[src/rtl/mips_pkg.sv]
// Shared encodings for the multicycle MIPS control path: opcodes, FSM states,
// ALU-op codes (also used by the ALU control block) and datapath mux selects.
package mips_pkg;

    localparam logic [5:0] OP_RTYPE = 6'b000000;
    localparam logic [5:0] OP_LW    = 6'b100011;
    localparam logic [5:0] OP_SW    = 6'b101011;
    localparam logic [5:0] OP_BEQ   = 6'b000100;
    localparam logic [5:0] OP_J     = 6'b000010;
    localparam logic [5:0] OP_ADDI  = 6'b001000;

    typedef enum logic [3:0] {
        S_FETCH     = 4'd0,
        S_DECODE    = 4'd1,
        S_MEM_ADDR  = 4'd2,
        S_MEM_READ  = 4'd3,
        S_MEM_WB    = 4'd4,
        S_MEM_WRITE = 4'd5,
        S_EXECUTE   = 4'd6,
        S_R_WB      = 4'd7,
        S_BRANCH    = 4'd8,
        S_JUMP      = 4'd9,
        S_ADDI_EX   = 4'd10,
        S_ADDI_WB   = 4'd11
    } state_t;

    localparam logic [1:0] ALUOP_ADD   = 2'b00;
    localparam logic [1:0] ALUOP_SUB   = 2'b01;
    localparam logic [1:0] ALUOP_FUNCT = 2'b10;

    localparam logic [1:0] ALUSRCB_B       = 2'b00;
    localparam logic [1:0] ALUSRCB_FOUR    = 2'b01;
    localparam logic [1:0] ALUSRCB_IMM     = 2'b10;
    localparam logic [1:0] ALUSRCB_IMM_SH2 = 2'b11;

    localparam logic [1:0] PCSRC_ALU    = 2'b00;
    localparam logic [1:0] PCSRC_ALUOUT = 2'b01;
    localparam logic [1:0] PCSRC_JUMP   = 2'b10;

    typedef struct packed {
        logic       pc_write;
        logic       pc_write_cond;
        logic       i_or_d;
        logic       mem_read;
        logic       mem_write;
        logic       mem_to_reg;
        logic       reg_dst;
        logic       reg_write;
        logic       alu_src_a;
        logic [1:0] alu_src_b;
        logic [1:0] alu_op;
        logic [1:0] pc_source;
    } ctrl_t;

    // Moore control word for a state; unlisted fields and unknown states are 0.
    function automatic ctrl_t decode_ctrl(state_t s);
        ctrl_t c;
        c = '0;
        case (s)
            S_FETCH: begin
                c.mem_read  = 1'b1;
                c.alu_src_b = ALUSRCB_FOUR;
            end
            S_DECODE:   c.alu_src_b = ALUSRCB_IMM_SH2;
            S_MEM_ADDR: begin
                c.alu_src_a = 1'b1;
                c.alu_src_b = ALUSRCB_IMM;
            end
            S_MEM_READ: begin
                c.mem_read = 1'b1;
                c.i_or_d   = 1'b1;
            end
            S_MEM_WB: begin
                c.reg_write  = 1'b1;
                c.mem_to_reg = 1'b1;
            end
            S_MEM_WRITE: begin
                c.mem_write = 1'b1;
                c.i_or_d    = 1'b1;
            end
            S_EXECUTE: begin
                c.alu_src_a = 1'b1;
                c.alu_op    = ALUOP_FUNCT;
            end
            S_R_WB: begin
                c.reg_write = 1'b1;
                c.reg_dst   = 1'b1;
            end
            S_BRANCH: begin
                c.alu_src_a     = 1'b1;
                c.alu_op        = ALUOP_SUB;
                c.pc_write_cond = 1'b1;
                c.pc_source     = PCSRC_ALUOUT;
            end
            S_JUMP: begin
                c.pc_write  = 1'b1;
                c.pc_source = PCSRC_JUMP;
            end
            S_ADDI_EX: begin
                c.alu_src_a = 1'b1;
                c.alu_src_b = ALUSRCB_IMM;
            end
            S_ADDI_WB:  c.reg_write = 1'b1;
            default:    c = '0;
        endcase
        return c;
    endfunction

endpackage

[src/rtl/multicycle_control.sv]
// Main control FSM of the multicycle MIPS datapath; control word is registered from next state.
// Latency 3-5 cycles per instruction; FETCH/MEM_READ/MEM_WRITE hold until mem_ready.
module multicycle_control
    import mips_pkg::*;
#(
    parameter int COUNT_W = 16
) (
    input  logic               clk,
    input  logic               rst,
    input  logic [5:0]         opcode,
    input  logic               mem_ready,
    output logic               pc_write,
    output logic               pc_write_cond,
    output logic               i_or_d,
    output logic               mem_read,
    output logic               mem_write,
    output logic               ir_write,
    output logic               mem_to_reg,
    output logic               reg_dst,
    output logic               reg_write,
    output logic               alu_src_a,
    output logic [1:0]         alu_src_b,
    output logic [1:0]         alu_op,
    output logic [1:0]         pc_source,
    output logic               illegal_op,
    output logic [COUNT_W-1:0] instr_count,
    output logic [3:0]         state_dbg
);

    state_t state;
    state_t nxt;
    ctrl_t  ctrl;
    logic   retire;
    logic   bad_op;
    logic   fetch_go;

    always_comb begin
        nxt    = S_FETCH;
        retire = 1'b0;
        bad_op = 1'b0;
        case (state)
            S_FETCH:  nxt = mem_ready ? S_DECODE : S_FETCH;
            S_DECODE: begin
                case (opcode)
                    OP_LW, OP_SW: nxt = S_MEM_ADDR;
                    OP_RTYPE:     nxt = S_EXECUTE;
                    OP_BEQ:       nxt = S_BRANCH;
                    OP_J:         nxt = S_JUMP;
                    OP_ADDI:      nxt = S_ADDI_EX;
                    default:      bad_op = 1'b1;
                endcase
            end
            // IR still holds the instruction, so opcode remains valid here.
            S_MEM_ADDR:  nxt = (opcode == OP_SW) ? S_MEM_WRITE : S_MEM_READ;
            S_MEM_READ:  nxt = mem_ready ? S_MEM_WB : S_MEM_READ;
            S_MEM_WRITE: begin
                nxt    = mem_ready ? S_FETCH : S_MEM_WRITE;
                retire = mem_ready;
            end
            S_EXECUTE: nxt = S_R_WB;
            S_ADDI_EX: nxt = S_ADDI_WB;
            S_MEM_WB, S_R_WB, S_BRANCH, S_JUMP, S_ADDI_WB: retire = 1'b1;
            default:   nxt = S_FETCH;
        endcase
    end

    always_ff @(posedge clk or posedge rst) begin
        if (rst) begin
            state       <= S_FETCH;
            ctrl        <= decode_ctrl(S_FETCH);
            instr_count <= '0;
            illegal_op  <= 1'b0;
        end else begin
            state <= nxt;
            ctrl  <= decode_ctrl(nxt);
            if (retire)
                instr_count <= instr_count + COUNT_W'(1);
            if (bad_op)
                illegal_op <= 1'b1;
        end
    end

    // The only Mealy terms: IR/PC load complete with the fetch read, never during reset.
    assign fetch_go = (state == S_FETCH) && mem_ready && !rst;

    assign ir_write      = fetch_go;
    assign pc_write      = ctrl.pc_write | fetch_go;
    assign pc_write_cond = ctrl.pc_write_cond;
    assign i_or_d        = ctrl.i_or_d;
    assign mem_read      = ctrl.mem_read;
    assign mem_write     = ctrl.mem_write;
    assign mem_to_reg    = ctrl.mem_to_reg;
    assign reg_dst       = ctrl.reg_dst;
    assign reg_write     = ctrl.reg_write;
    assign alu_src_a     = ctrl.alu_src_a;
    assign alu_src_b     = ctrl.alu_src_b;
    assign alu_op        = ctrl.alu_op;
    assign pc_source     = ctrl.pc_source;
    assign state_dbg     = state;

endmodule

[config.mk]
export PLATFORM = asap7
export DESIGN_NAME = multicycle_control
export DESIGN_NICKNAME = d
export VERILOG_FILES = /design/src/rtl/mips_pkg.sv /design/src/rtl/multicycle_control.sv
export SDC_FILE = /design/constraint.sdc
export NUM_CORES = 1
export LEC_CHECK = 0
export BUFFER_PORTS_ARGS = -buffer_cell BUFx2_ASAP7_75t_R
export CAP_MARGIN = 20
export CORE_MARGIN = 2.5
export CORE_UTILIZATION = 39
export CORNER = WC
export CTS_BUF_LIST = BUFx4_ASAP7_75t_R BUFx8_ASAP7_75t_R BUFx16f_ASAP7_75t_R
export DETAILED_ROUTE_END_ITERATION = 7
export GPL_TIMING_DRIVEN = 0
export PLACE_DENSITY = 0.71
export RECOVER_POWER = 25
export SKIP_LAST_GASP = 1
export SYNTH_ARGS = -nofsm -noshare
export SYNTH_HDL_FRONTEND = slang
export SYNTH_SLANG_ARGS = --single-unit
export TNS_END_PERCENT = 5
[constraint.sdc]
# times in ps, capacitances in fF
create_clock -name clk -period 520 [get_ports clk]
set_clock_uncertainty 10 [all_clocks]
set_input_delay 104 -clock clk [delete_from_list [all_inputs] [get_ports clk]]
set_output_delay 104 -clock clk [all_outputs]
set_load 2 [all_outputs]
# Yosys cells after proc, flatten, opt, wreduce, memory -nomap -nowiden
# Cells that the tools add are included.
op_classes:
  addsub: 1
  n_mul: 0
  n_div: 0
  n_lt_le_gt_ge: 0
  n_eq_ne: 27
  n_shift: 0
  mux: 21
  bitwise_logic: 1
  n_reduce_logical: 14
ops:
  columns: ["operator", "n"]
  rows:
  - ["equality test 4 x 3 -> 1 bit, second input constant", 8]
  - ["equality test 4 bit, second input constant", 8]
  - ["case mux 4 bit (7 select lines)", 1]
  - ["case mux 4 bit (5 select lines)", 1]
  - ["adder 16 x 1 -> 16 bit, second input constant", 1]
  - ["equality test 4 x 2 -> 1 bit, second input constant", 4]
  - ["equality test 6 bit, second input constant", 2]
  - ["2-to-1 mux 1 bit", 12]
  - ["2-to-1 mux 3 bit", 3]
  - ["equality test 4 x 1 -> 1 bit, second input constant", 2]
  - ["logical NOT 4 bit", 2]
  - ["case mux 2 bit (2 select lines)", 2]
  - ["OR reduction 2 bit", 4]
  - ["equality test 6 x 2 -> 1 bit, second input constant", 1]
  - ["equality test 6 x 3 -> 1 bit, second input constant", 1]
  - ["equality test 6 x 4 -> 1 bit, second input constant", 1]
  - ["logical NOT 6 bit", 1]
  - ["case mux 2 bit (3 select lines)", 1]
  - ["OR reduction 6 bit", 1]
  - ["OR reduction 5 bit", 1]
  - ["OR reduction 4 bit", 1]
  - ["OR reduction 3 bit", 1]
  - ["logical AND 1 bit", 2]
  - ["case mux 1 bit (2 select lines)", 1]
  - ["2 further kinds", 2]
totals:
  regBits: 36
  latch_bits: 0
  ramBits: 0
  romBits: 0
  input_bits: 9
  output_inout_bits: 37
  word_cells: 79
  mem_count: 0

# Logic depth before layout (Yosys ltp)
# Gate-level depths: netlist (run 1).
depth:
  depth_word: 7
  depth_mapped: 8
  ltp_nobuf: 6

# Worst setup path before layout (run 1)
# Ideal clock, no wire load.
synth_path:
  kind: "input port to output port"
  from: "input port rst"
  to: "output port ir_write"
  t_arrival_ps: 341.7
  t_required_ps: 406.0
  slack_ps: 64.3
  path_stages: 2
  n_path_buf: 0
  cell_sequence: "INVx1 -> AND2x2"
synth_between:
  elab_chain_len: 2
synth_lines:
  columns: ["item", "line", "source"]
  rows:
  - ["start: declaration", "multicycle_control.sv:9", "input logic rst,"]
  - ["logical NOT 1 bit", "multicycle_control.sv:84", "assign fetch_go = (state == S_FETCH) && mem_ready && !rst;"]
  - ["logical AND 1 bit", "multicycle_control.sv:84", null]
  - ["end: declaration", "multicycle_control.sv:17", "output logic ir_write,"]
# No other way between the ends.

# Worst setup path in the final report (run 1)
layout_path:
  from: "register state[0] (netlist: state_dbg[0])"
  to: "output port ir_write"
layout_between:
  elab_chain_len: 3
layout_lines:
  columns: ["item", "line", "source"]
  rows:
  - ["start: declaration", "multicycle_control.sv:30", "state_t state;"]
  - ["start signal: assignment", "multicycle_control.sv:74", "state <= nxt;"]
  - ["logical NOT 4 bit", "multicycle_control.sv:84", null]
  - ["logical AND 1 bit (2 in series)", "multicycle_control.sv:84", null]
# No other way between the ends.

==> impl_metrics.yaml, run 1 <==
run_status:
  status: "complete, no violations"
cts:
  cts_sinks: 33
  cts_buffers: 5
  cts_max_path_buffers: 2
  cts_tree: "built"
  cts_max_level: 2
  clock_latency_ps: 77
  path_clk_slew_ps: 29
  post_cts_resized: 0
  cts-root-buf: "BUFx4"
  cts_hold_buf: 0
  cts_setup_buffers: 0
critical_path:
  r2r-start: "state_dbg[3]"
  arrival_ps: 384
  reg2regPathDepth: 8
  required_ps: 406
  path_cells: "BUFx3 -> BUFx3 -> AND4x1 -> AND2x2 -> BUFx2"
  path_delay_family: "buffers and inverters"
  regToRegEndpoint: "i_or_d"
  path_buf_inv: 3
  cp-start-kind: "flop"
  crit_type: "flop to output port"
  critPathSlowestCell: "DFFASRHQNx1"
  reg2reg_slack_ps: 80
  cpPeakStageDelay_ps: 83
  crit_path_end_kind: "output port"
  crit_top_cell: "BUFx3"
  cp_max_fo: 10
synthesis:
  synthXorXnorAreaFrac: 0.0972
  ys_ff_latch: 33
  syn_inst: 188
  synth_comb_area_leader: "simple AND/OR/NAND/NOR gates"
  synth_simple_gate_area_frac: 0.233
  yosysUniqueCellTypes: 39
  synthAdderAreaFrac: 0
  avgSynthCellArea_um2: 0.144
  yosysTopAreaCellShare: 0.461
  synth_area_leader_cell: "DFFASRHQNx1"
  synth_area_leaders: "DFFASRHQNx1, XNOR2x2, INVx1"
  netlist_area_um2: 27.2
  yosysWarnings: 1
  synth_compound_area_frac: 0.100
  seq_area_frac_synth: 0.461
detailed_routing:
  drt-initial-drc-count: 53
  drc_errors: 0
  avgViaCountPerCell: 5.63
  wl_m2_um: 202
  vias: 1882
  drtPass1Iterations: 2
  antenna_left: 0
  wl_m4_um: 67
  dr_wl_m3_um: 245
  wirelength_um: 537
  wl_per_cell_um: 1.61
sta:
  worst_pin_slew_ps: 91.4
  slew_headroom: 0.714
  slew_viol_final: 0
  finalHoldViolCount: 0
  final.setup.tns_ps: 0
  fin_ws_ps: 22.1
  period_needed_ps: 498
  finalCritPeriodShare: 0.958
  rsz0062_at_grt: "no"
  fmax_mhz: 2010
  finalSetupViolCount: 0
final_layout:
  final_common_cell: "BUFx2"
  n_antenna_cell: 0
  area_growth_pct: 27.7
  regMostFlops: "instr_count"
  largest_reg_flops: 16
  final_cells: 334
  design_area_um2: 34.7
  final_nets: 283
  post-route-util: 0.518
  drive_gt1_frac: 0.376
  final_cell_mix: "BUFx2, INVx1, DFFASRHQNx1, TIEHIx1, OR3x1"
placed_design:
  gp_congestion: 0.509
  io_buffer_count: 45
  dpl.hpwl_um: 452
  pre_cts_ws_ps: 60.7
  dp_cells: 327
  detailed_place.area_um2: 34.0
die:
  coreArea_um2: 66.9
  die_area_um2: 178
  rows: 30
  num_io_pins: 46
  initial_core_util: 0.406
  die_w_um: 13.3
  die_y_um: 13.3
global_routing:
  grt_max_degree: 18
  grt_pass1_vias: 1753
  grt_overflow: 0
  grtUsageTotal: 0.0368
  busiest_layer: "M2"
  grt_pass1_wl_um: 856
  use_m3: 0.0699
  gr-usage-m2: 0.0747
  grt_use_m4: 0.0246
run:
  cap_violations: 0
pwr:
  power.density_mw_per_mm2: 7800
  vdd_drop_max_v: 0.00177
  p_leak_nw: 385
min_path:
  hold_class: "primary input to asynchronous set/reset pin"
[power breakdown]
group | leakage (nW) | switching [mW] | internal [mW]
clock | 13.2 | 0.0175 | 0.0212
combinational | 290 | 0.0745 | 0.0657
sequential | 81.5 | 0.0129 | 0.0784
total | 385 | 0.105 | 0.165
[stage by stage]
stage                     hold slack [ps]  total power [mW]
after detailed placement             91.9             0.235
after floorplan                      98.7             0.200
after CTS                            21.4             0.274
final                                30.6             0.271
after global placement               89.9             0.233
after global routing                 29.9             0.283
[cells by family after synthesis]
group / after synthesis
AND/OR/NAND/NOR: 65
flip-flops: 33
buffers and inverters: 50
XOR/XNOR: 16
other: 1
AO/OA/AOI/OAI: 23
[synthesized netlist by cell type]
cell type / n
OA222x2: 1
INVx1: 35
AO31x2: 1
XOR2x2: 1
OR3x2: 1
AOI22x1: 1
TIEHIx1: 1
OA33x2: 1
OAI21x1: 4
OR2x2: 4
BUFx3: 3
OAI22x1: 1
OA21x2: 1
BUFx6f: 3
AO21x1: 7
AND3x1: 5
OA211x2: 1
AND4x1: 3
AO22x1: 1
NAND2x1: 5
OR3x1: 12
INVx2: 4
AND4x2: 1
XNOR2x2: 10
NOR2x1: 7
NAND2x2: 2
XNOR2x1: 5
AND2x2: 8
BUFx2: 3
AO21x2: 1
AND2x4: 1
AOI21x1: 1
NOR3x1: 1
INVx6: 1
BUFx4f: 1
AO32x1: 2
OR4x1: 9
DFFASRHQNx1: 33
OR5x1: 6
[metal layers]
layer / share of wire / up-vias
M4: 0.12 / 22
M6: 0 / 0
M3: 0.46 / 98
M1: - / 746
M5: 0.039 / 0
M7: 0 / -
M2: 0.38 / 1016
[layout make-up]
class | count | area [um^2]
buffer | 10 | 1.04
clock buffer | 7 | 0.787
fill | 369 | 32.2
inverter | 40 | 1.88
multi-input combinational | 104 | 11.7
sequential | 33 | 12.5
tap | 60 | 1.75
tie | 33 | 1.44
timing repair buffer | 47 | 3.59
[how the worst max path moves through the flow]
| stage | from | endpoint | cells after the start |
|---|---|---|---|
| 4_1_cts | state_dbg[0] | ir_write | 5 |
| 6_report | state_dbg[0] | ir_write | 5 |
| 5_1_grt | state_dbg[0] | ir_write | 5 |
| 3_5_place_dp | opcode[1] | i_or_d | 8 |
| 3_3_place_gp | rst | ir_write | 4 |
| 2_1_floorplan | rst | ir_write | 2 |
Power figures use the tool's default switching activity.
==> run 2, diff against run 1 <==
--- a/config.mk
+++ b/config.mk
@@ -10,7 +10,7 @@
 export CORE_MARGIN = 2.5
 export CORE_UTILIZATION = 39
 export CORNER = WC
-export CTS_BUF_LIST = BUFx4_ASAP7_75t_R BUFx8_ASAP7_75t_R BUFx16f_ASAP7_75t_R
+export CTS_BUF_LIST = BUFx8_ASAP7_75t_R
 export DETAILED_ROUTE_END_ITERATION = 7
 export GPL_TIMING_DRIVEN = 0
 export PLACE_DENSITY = 0.71
==> run 2 against run 1 <==
Net effect: hold slack gained 14 ps; non-clock buffer count unchanged; die area unchanged; sequential power about the same; global-route usage about the same; critical path depth unchanged; power grew 4.0%; worst setup slack better by 17 ps; register-to-register slack improved by 3 ps; utilization grew 0.57 points.
==> impl_metrics.yaml, run 2 (same netlist as run 1, synthesis figures left out) <==
final_layout:
  area_growth_pct: 29.1
  drive_gt1_frac: 0.372
  regMostFlops: "instr_count"
  final_common_cell: "BUFx2"
  final_cell_mix: "BUFx2, INVx1, DFFASRHQNx1, TIEHIx1, OR3x1"
  design_area_um2: 35.1
  final_nets: 283
  n_antenna_cell: 0
  largest_reg_flops: 16
detailed_routing:
  vias: 1874
  drtPass1Iterations: 2
  antenna_left: 0
  drc_errors: 0
  drt-initial-drc-count: 57
  avgViaCountPerCell: 5.61
  wirelength_um: 535
  wl_per_cell_um: 1.60
critical_path:
  cpPeakStageDelay_ps: 80
  reg2regPathDepth: 8
  regToRegEndpoint: "i_or_d"
  critPathSlowestCell: "DFFASRHQNx1"
  path_buf_inv: 3
  r2r-start: "state_dbg[3]"
  crit_top_cell: "BUFx3"
  reg2reg_slack_ps: 83
  arrival_ps: 367
  required_ps: 406
  cp_max_fo: 10
  cp-start-kind: "flop"
  path_cells: "BUFx3 -> BUFx3 -> AND4x1 -> AND2x2 -> BUFx2"
  path_delay_family: "buffers and inverters"
  crit_type: "flop to output port"
  crit_path_end_kind: "output port"
cts:
  cts_max_path_buffers: 2
  post_cts_resized: 0
  cts_hold_buf: 0
  clock_latency_ps: 65
  cts_tree: "built"
  cts_max_level: 2
  path_clk_slew_ps: 20
  cts_buffers: 5
  cts-root-buf: "BUFx8"
  cts_setup_buffers: 0
  cts_sinks: 33
sta:
  slew_viol_final: 0
  hold_slack_ps: 45.0
  period_needed_ps: 481
  rsz0062_at_grt: "no"
  worst_pin_slew_ps: 86.5
  fmax_mhz: 2080
  finalSetupViolCount: 0
  slew_headroom: 0.730
  finalCritPeriodShare: 0.926
  finalHoldViolCount: 0
  fin_ws_ps: 38.7
pwr:
  power.density_mw_per_mm2: 8020
  p_leak_nw: 394
  total_power_mw: 0.281
  vdd_drop_max_v: 0.00196
die:
  num_io_pins: 46
  die_area_um2: 178
  die_y_um: 13.3
  initial_core_util: 0.406
  die_w_um: 13.3
  coreArea_um2: 66.9
  rows: 30
global_routing:
  grt_pass1_vias: 1759
  grtUsageTotal: 0.0369
  grt_pass1_wl_um: 860
  grt_max_degree: 18
  grt_overflow: 0
run:
  cap_violations: 0
min_path:
  hold_class: "primary input to asynchronous set/reset pin"
placed_design:
  dpl.hpwl_um: 452
  io_buffer_count: 45
  detailed_place.area_um2: 34.0
  gp_congestion: 0.509
  pre_cts_ws_ps: 60.7
run_status:
  status: "complete, no violations"
run 2: changes by cell type in the layout (fill, tap and decap cells not counted):
cell	before	now
BUFx2	49	48
BUFx4	6	0
INVx1	35	36
BUFx8	1	6
BUFx6f	3	4
run 2: where the power goes:
group	leakage [nW]	internal (mW)	switching, mW
combinational	292	0.0658	0.0745
clock	20.2	0.0308	0.0183
sequential	81.5	0.0787	0.0128
total	394	0.175	0.106
run 2: worst max-delay path by stage:
stage | endpoint | from | cells after the start
2_1_floorplan | ir_write | rst | 2
3_3_place_gp | ir_write | rst | 4
3_5_place_dp | i_or_d | opcode[1] | 8
4_1_cts | ir_write | state_dbg[0] | 5
5_1_grt | ir_write | state_dbg[0] | 5
6_report | ir_write | state_dbg[0] | 5
run 2: worst register-to-register path, delay by kind of cell, from the launching register on:
kind                   cells  stage delay [ps]
AND/OR/NAND/NOR            3              131
AO/OA/AOI/OAI              2              105
flip-flops                 1               87
buffers and inverters      3               75
run 2: stage by stage:
step	util	TNS, ps	instances
final	0.524	0	334
after global placement	0.502	-72.3	325
after global routing	0.524	0	334
after detailed placement	0.508	0	327
after CTS	0.524	0	334
after floorplan	-	0	220
run 2: area by class of cell:
| class | count | area [um^2] |
|---|---|---|
| buffer | 10 | 1.04 |
| clock buffer | 6 | 1.05 |
| clock inverter | 1 | 0.0437 |
| fill | 360 | 31.9 |
| inverter | 40 | 1.88 |
| multi-input combinational | 104 | 11.7 |
| sequential | 33 | 12.5 |
| tap | 60 | 1.75 |
| tie | 33 | 1.44 |
| timing repair buffer | 47 | 3.66 |
run 2: routing by layer:
layer  up-vias  global-route usage  wire [um]
M1         745                   -          -
M2         995              0.0759        200
M3         109              0.0698        244
M4          25              0.0220         68
M5           0              0.0131         22
M6           0                   0          0
M7           -                   0          0
==> run 3, diff against run 2 <==
--- a/config.mk
+++ b/config.mk
@@ -5,15 +5,16 @@
 export SDC_FILE = /design/constraint.sdc
 export NUM_CORES = 1
 export LEC_CHECK = 0
-export BUFFER_PORTS_ARGS = -buffer_cell BUFx2_ASAP7_75t_R
+export ABC_AREA = 0
 export CAP_MARGIN = 20
 export CORE_MARGIN = 2.5
 export CORE_UTILIZATION = 39
 export CORNER = WC
 export CTS_BUF_LIST = BUFx8_ASAP7_75t_R
 export DETAILED_ROUTE_END_ITERATION = 7
+export DONT_BUFFER_PORTS = 1
 export GPL_TIMING_DRIVEN = 0
-export PLACE_DENSITY = 0.71
+export PLACE_DENSITY = 0.65
 export RECOVER_POWER = 25
 export SKIP_LAST_GASP = 1
 export SYNTH_ARGS = -nofsm -noshare
==> constraint.sdc (replaced) <==
# times in ps, capacitances in fF
create_clock -name clk -period 540 [get_ports clk]
set_clock_uncertainty 10 [all_clocks]
set_input_delay 108 -clock clk [delete_from_list [all_inputs] [get_ports clk]]
set_output_delay 108 -clock clk [all_outputs]
set_load 2 [all_outputs]
==> run 3 against run 2 <==
Net effect: sequential power is 3.7% lower; count of clock-buffer cells in the layout is 1 lower; power is 11% lower; via count is 8.6% lower; final cell count is 13% lower; die area stayed put; non-clock buffer count is 46 lower; clock power is 6.5% lower; worst setup slack better by 22 ps; largest power group unchanged; critical endpoint is now pc_write; highest routed layer unchanged.
==> impl_metrics.yaml, run 3 (same netlist as run 1, synthesis figures left out) <==
sta:
  fmax_mhz: 2080
  rsz0062_at_grt: "no"
  fin_ws_ps: 60.3
  worst_pin_slew_ps: 260
  finalCritPeriodShare: 0.888
  finalHoldViolCount: 0
  slew_headroom: 0.188
  period_needed_ps: 480
  hold_slack_ps: 34.8
  finalSetupViolCount: 0
  final.setup.tns_ps: 0
  slew_viol_final: 0
final_layout:
  n_antenna_cell: 0
  final_cells: 289
  final_cell_mix: "INVx1, DFFASRHQNx1, TIEHIx1"
  area_growth_pct: 16.3
  largest_reg_flops: 16
  regMostFlops: "instr_count"
  final_nets: 237
  post-route-util: 0.472
  drive_gt1_frac: 0.253
  final_common_cell: "INVx1"
  design_area_um2: 31.6
  nFillCells: 357
placed_design:
  gp_congestion: 0.508
  pre_cts_ws_ps: 102
  io_buffer_count: 0
  detailed_place.area_um2: 30.5
  dp_cells: 281
  dpl.hpwl_um: 455
cts:
  cts_tree: "built"
  cts_buffers: 5
  path_clk_slew_ps: 21
  cts_max_path_buffers: 2
  cts_sinks: 33
  post_cts_resized: 0
  cts_setup_buffers: 0
  cts-root-buf: "BUFx8"
  clock_latency_ps: 66
  cts_max_level: 2
  cts_hold_buf: 0
detailed_routing:
  antenna_left: 0
  avgViaCountPerCell: 5.92
  drt-initial-drc-count: 9
  vias: 1712
  wl_per_cell_um: 1.87
  drc_errors: 0
  wirelength_um: 540
  drtPass1Iterations: 3
critical_path:
  cp-start-kind: "primary input"
  arrival_ps: 362
  path_cells: "INVx1 -> BUFx10 -> AO21x1"
  required_ps: 422
  cpPeakStageDelay_ps: 111
  r2r-start: "state_dbg[2]"
  crit_path_end_kind: "output port"
  reg2regPathDepth: 8
  reg2reg_slack_ps: 102
  path_delay_family: "buffers and inverters"
  path_buf_inv: 2
  regToRegEndpoint: "i_or_d"
  crit_type: "primary input to output port"
  critPathSlowestCell: "INVx1"
  cp_max_fo: 20
die:
  coreArea_um2: 66.9
  die_w_um: 13.3
  num_io_pins: 46
  initial_core_util: 0.406
  die_area_um2: 178
  rows: 30
  die_y_um: 13.3
pwr:
  vdd_drop_max_v: 0.00175
  p_leak_nw: 321
  total_power_mw: 0.250
  power.density_mw_per_mm2: 7900
global_routing:
  grt_max_degree: 21
  grt_overflow: 0
  grt_pass1_vias: 1648
  grtUsageTotal: 0.0374
  grt_pass1_wl_um: 851
min_path:
  hold_end: "alu_op[1]"
  hold_class: "primary input to flop"
  hold_path_depth: 2
  worstHoldStart: "opcode[2]"
run_status:
  status: "complete, no violations"
run:
  cap_violations: 0
[run 3: layout make-up]
type                            instances  area, um^2  area share
Buffer                                 10        1.04      0.0328
Clock buffer                            5       0.875      0.0277
Clock inverter                          3       0.204     0.00646
Inverter                               40        1.88      0.0595
Multi-Input combinational cell        104        11.7       0.370
Sequential cell                        33        12.5       0.396
Tap cell                               60        1.75      0.0554
Tie cell                               33        1.44      0.0457
Timing Repair Buffer                    1       0.204     0.00646
[run 3: power by group]
part / internal (mW) / switching (mW) / leakage [nW]
combinational: 0.0486 / 0.0667 / 221
sequential: 0.0757 / 0.0123 / 81.5
clock: 0.0260 / 0.0199 / 19.3
[run 3: layer usage]
layer | vias up | global-route usage | routed length (um)
M3 | 94 | 0.0733 | 255
M7 | - | 0 | 0
M5 | 0 | 0.00882 | 19
M1 | 654 | - | -
M4 | 22 | 0.0302 | 81
M2 | 942 | 0.0707 | 184
M6 | 0 | 0 | 0
[run 3: how the worst max path moves through the flow]
stage,from,end,slack (ps),depth (start not counted)
2_1_floorplan,rst,ir_write,76,2
3_3_place_gp,rst,pc_write,23,2
3_5_place_dp,state_dbg[2],i_or_d,102,8
4_1_cts,state_dbg[0],pc_write,70,4
5_1_grt,rst,pc_write,35,3
6_report,rst,pc_write,60,3
[run 3: worst reg2reg max path, delay by kind of cell, from the launching register on]
kind / cells / stage delay [ps]
simple gates: 3 / 132
compound gates: 2 / 106
flops: 1 / 87
buf+inv: 3 / 76
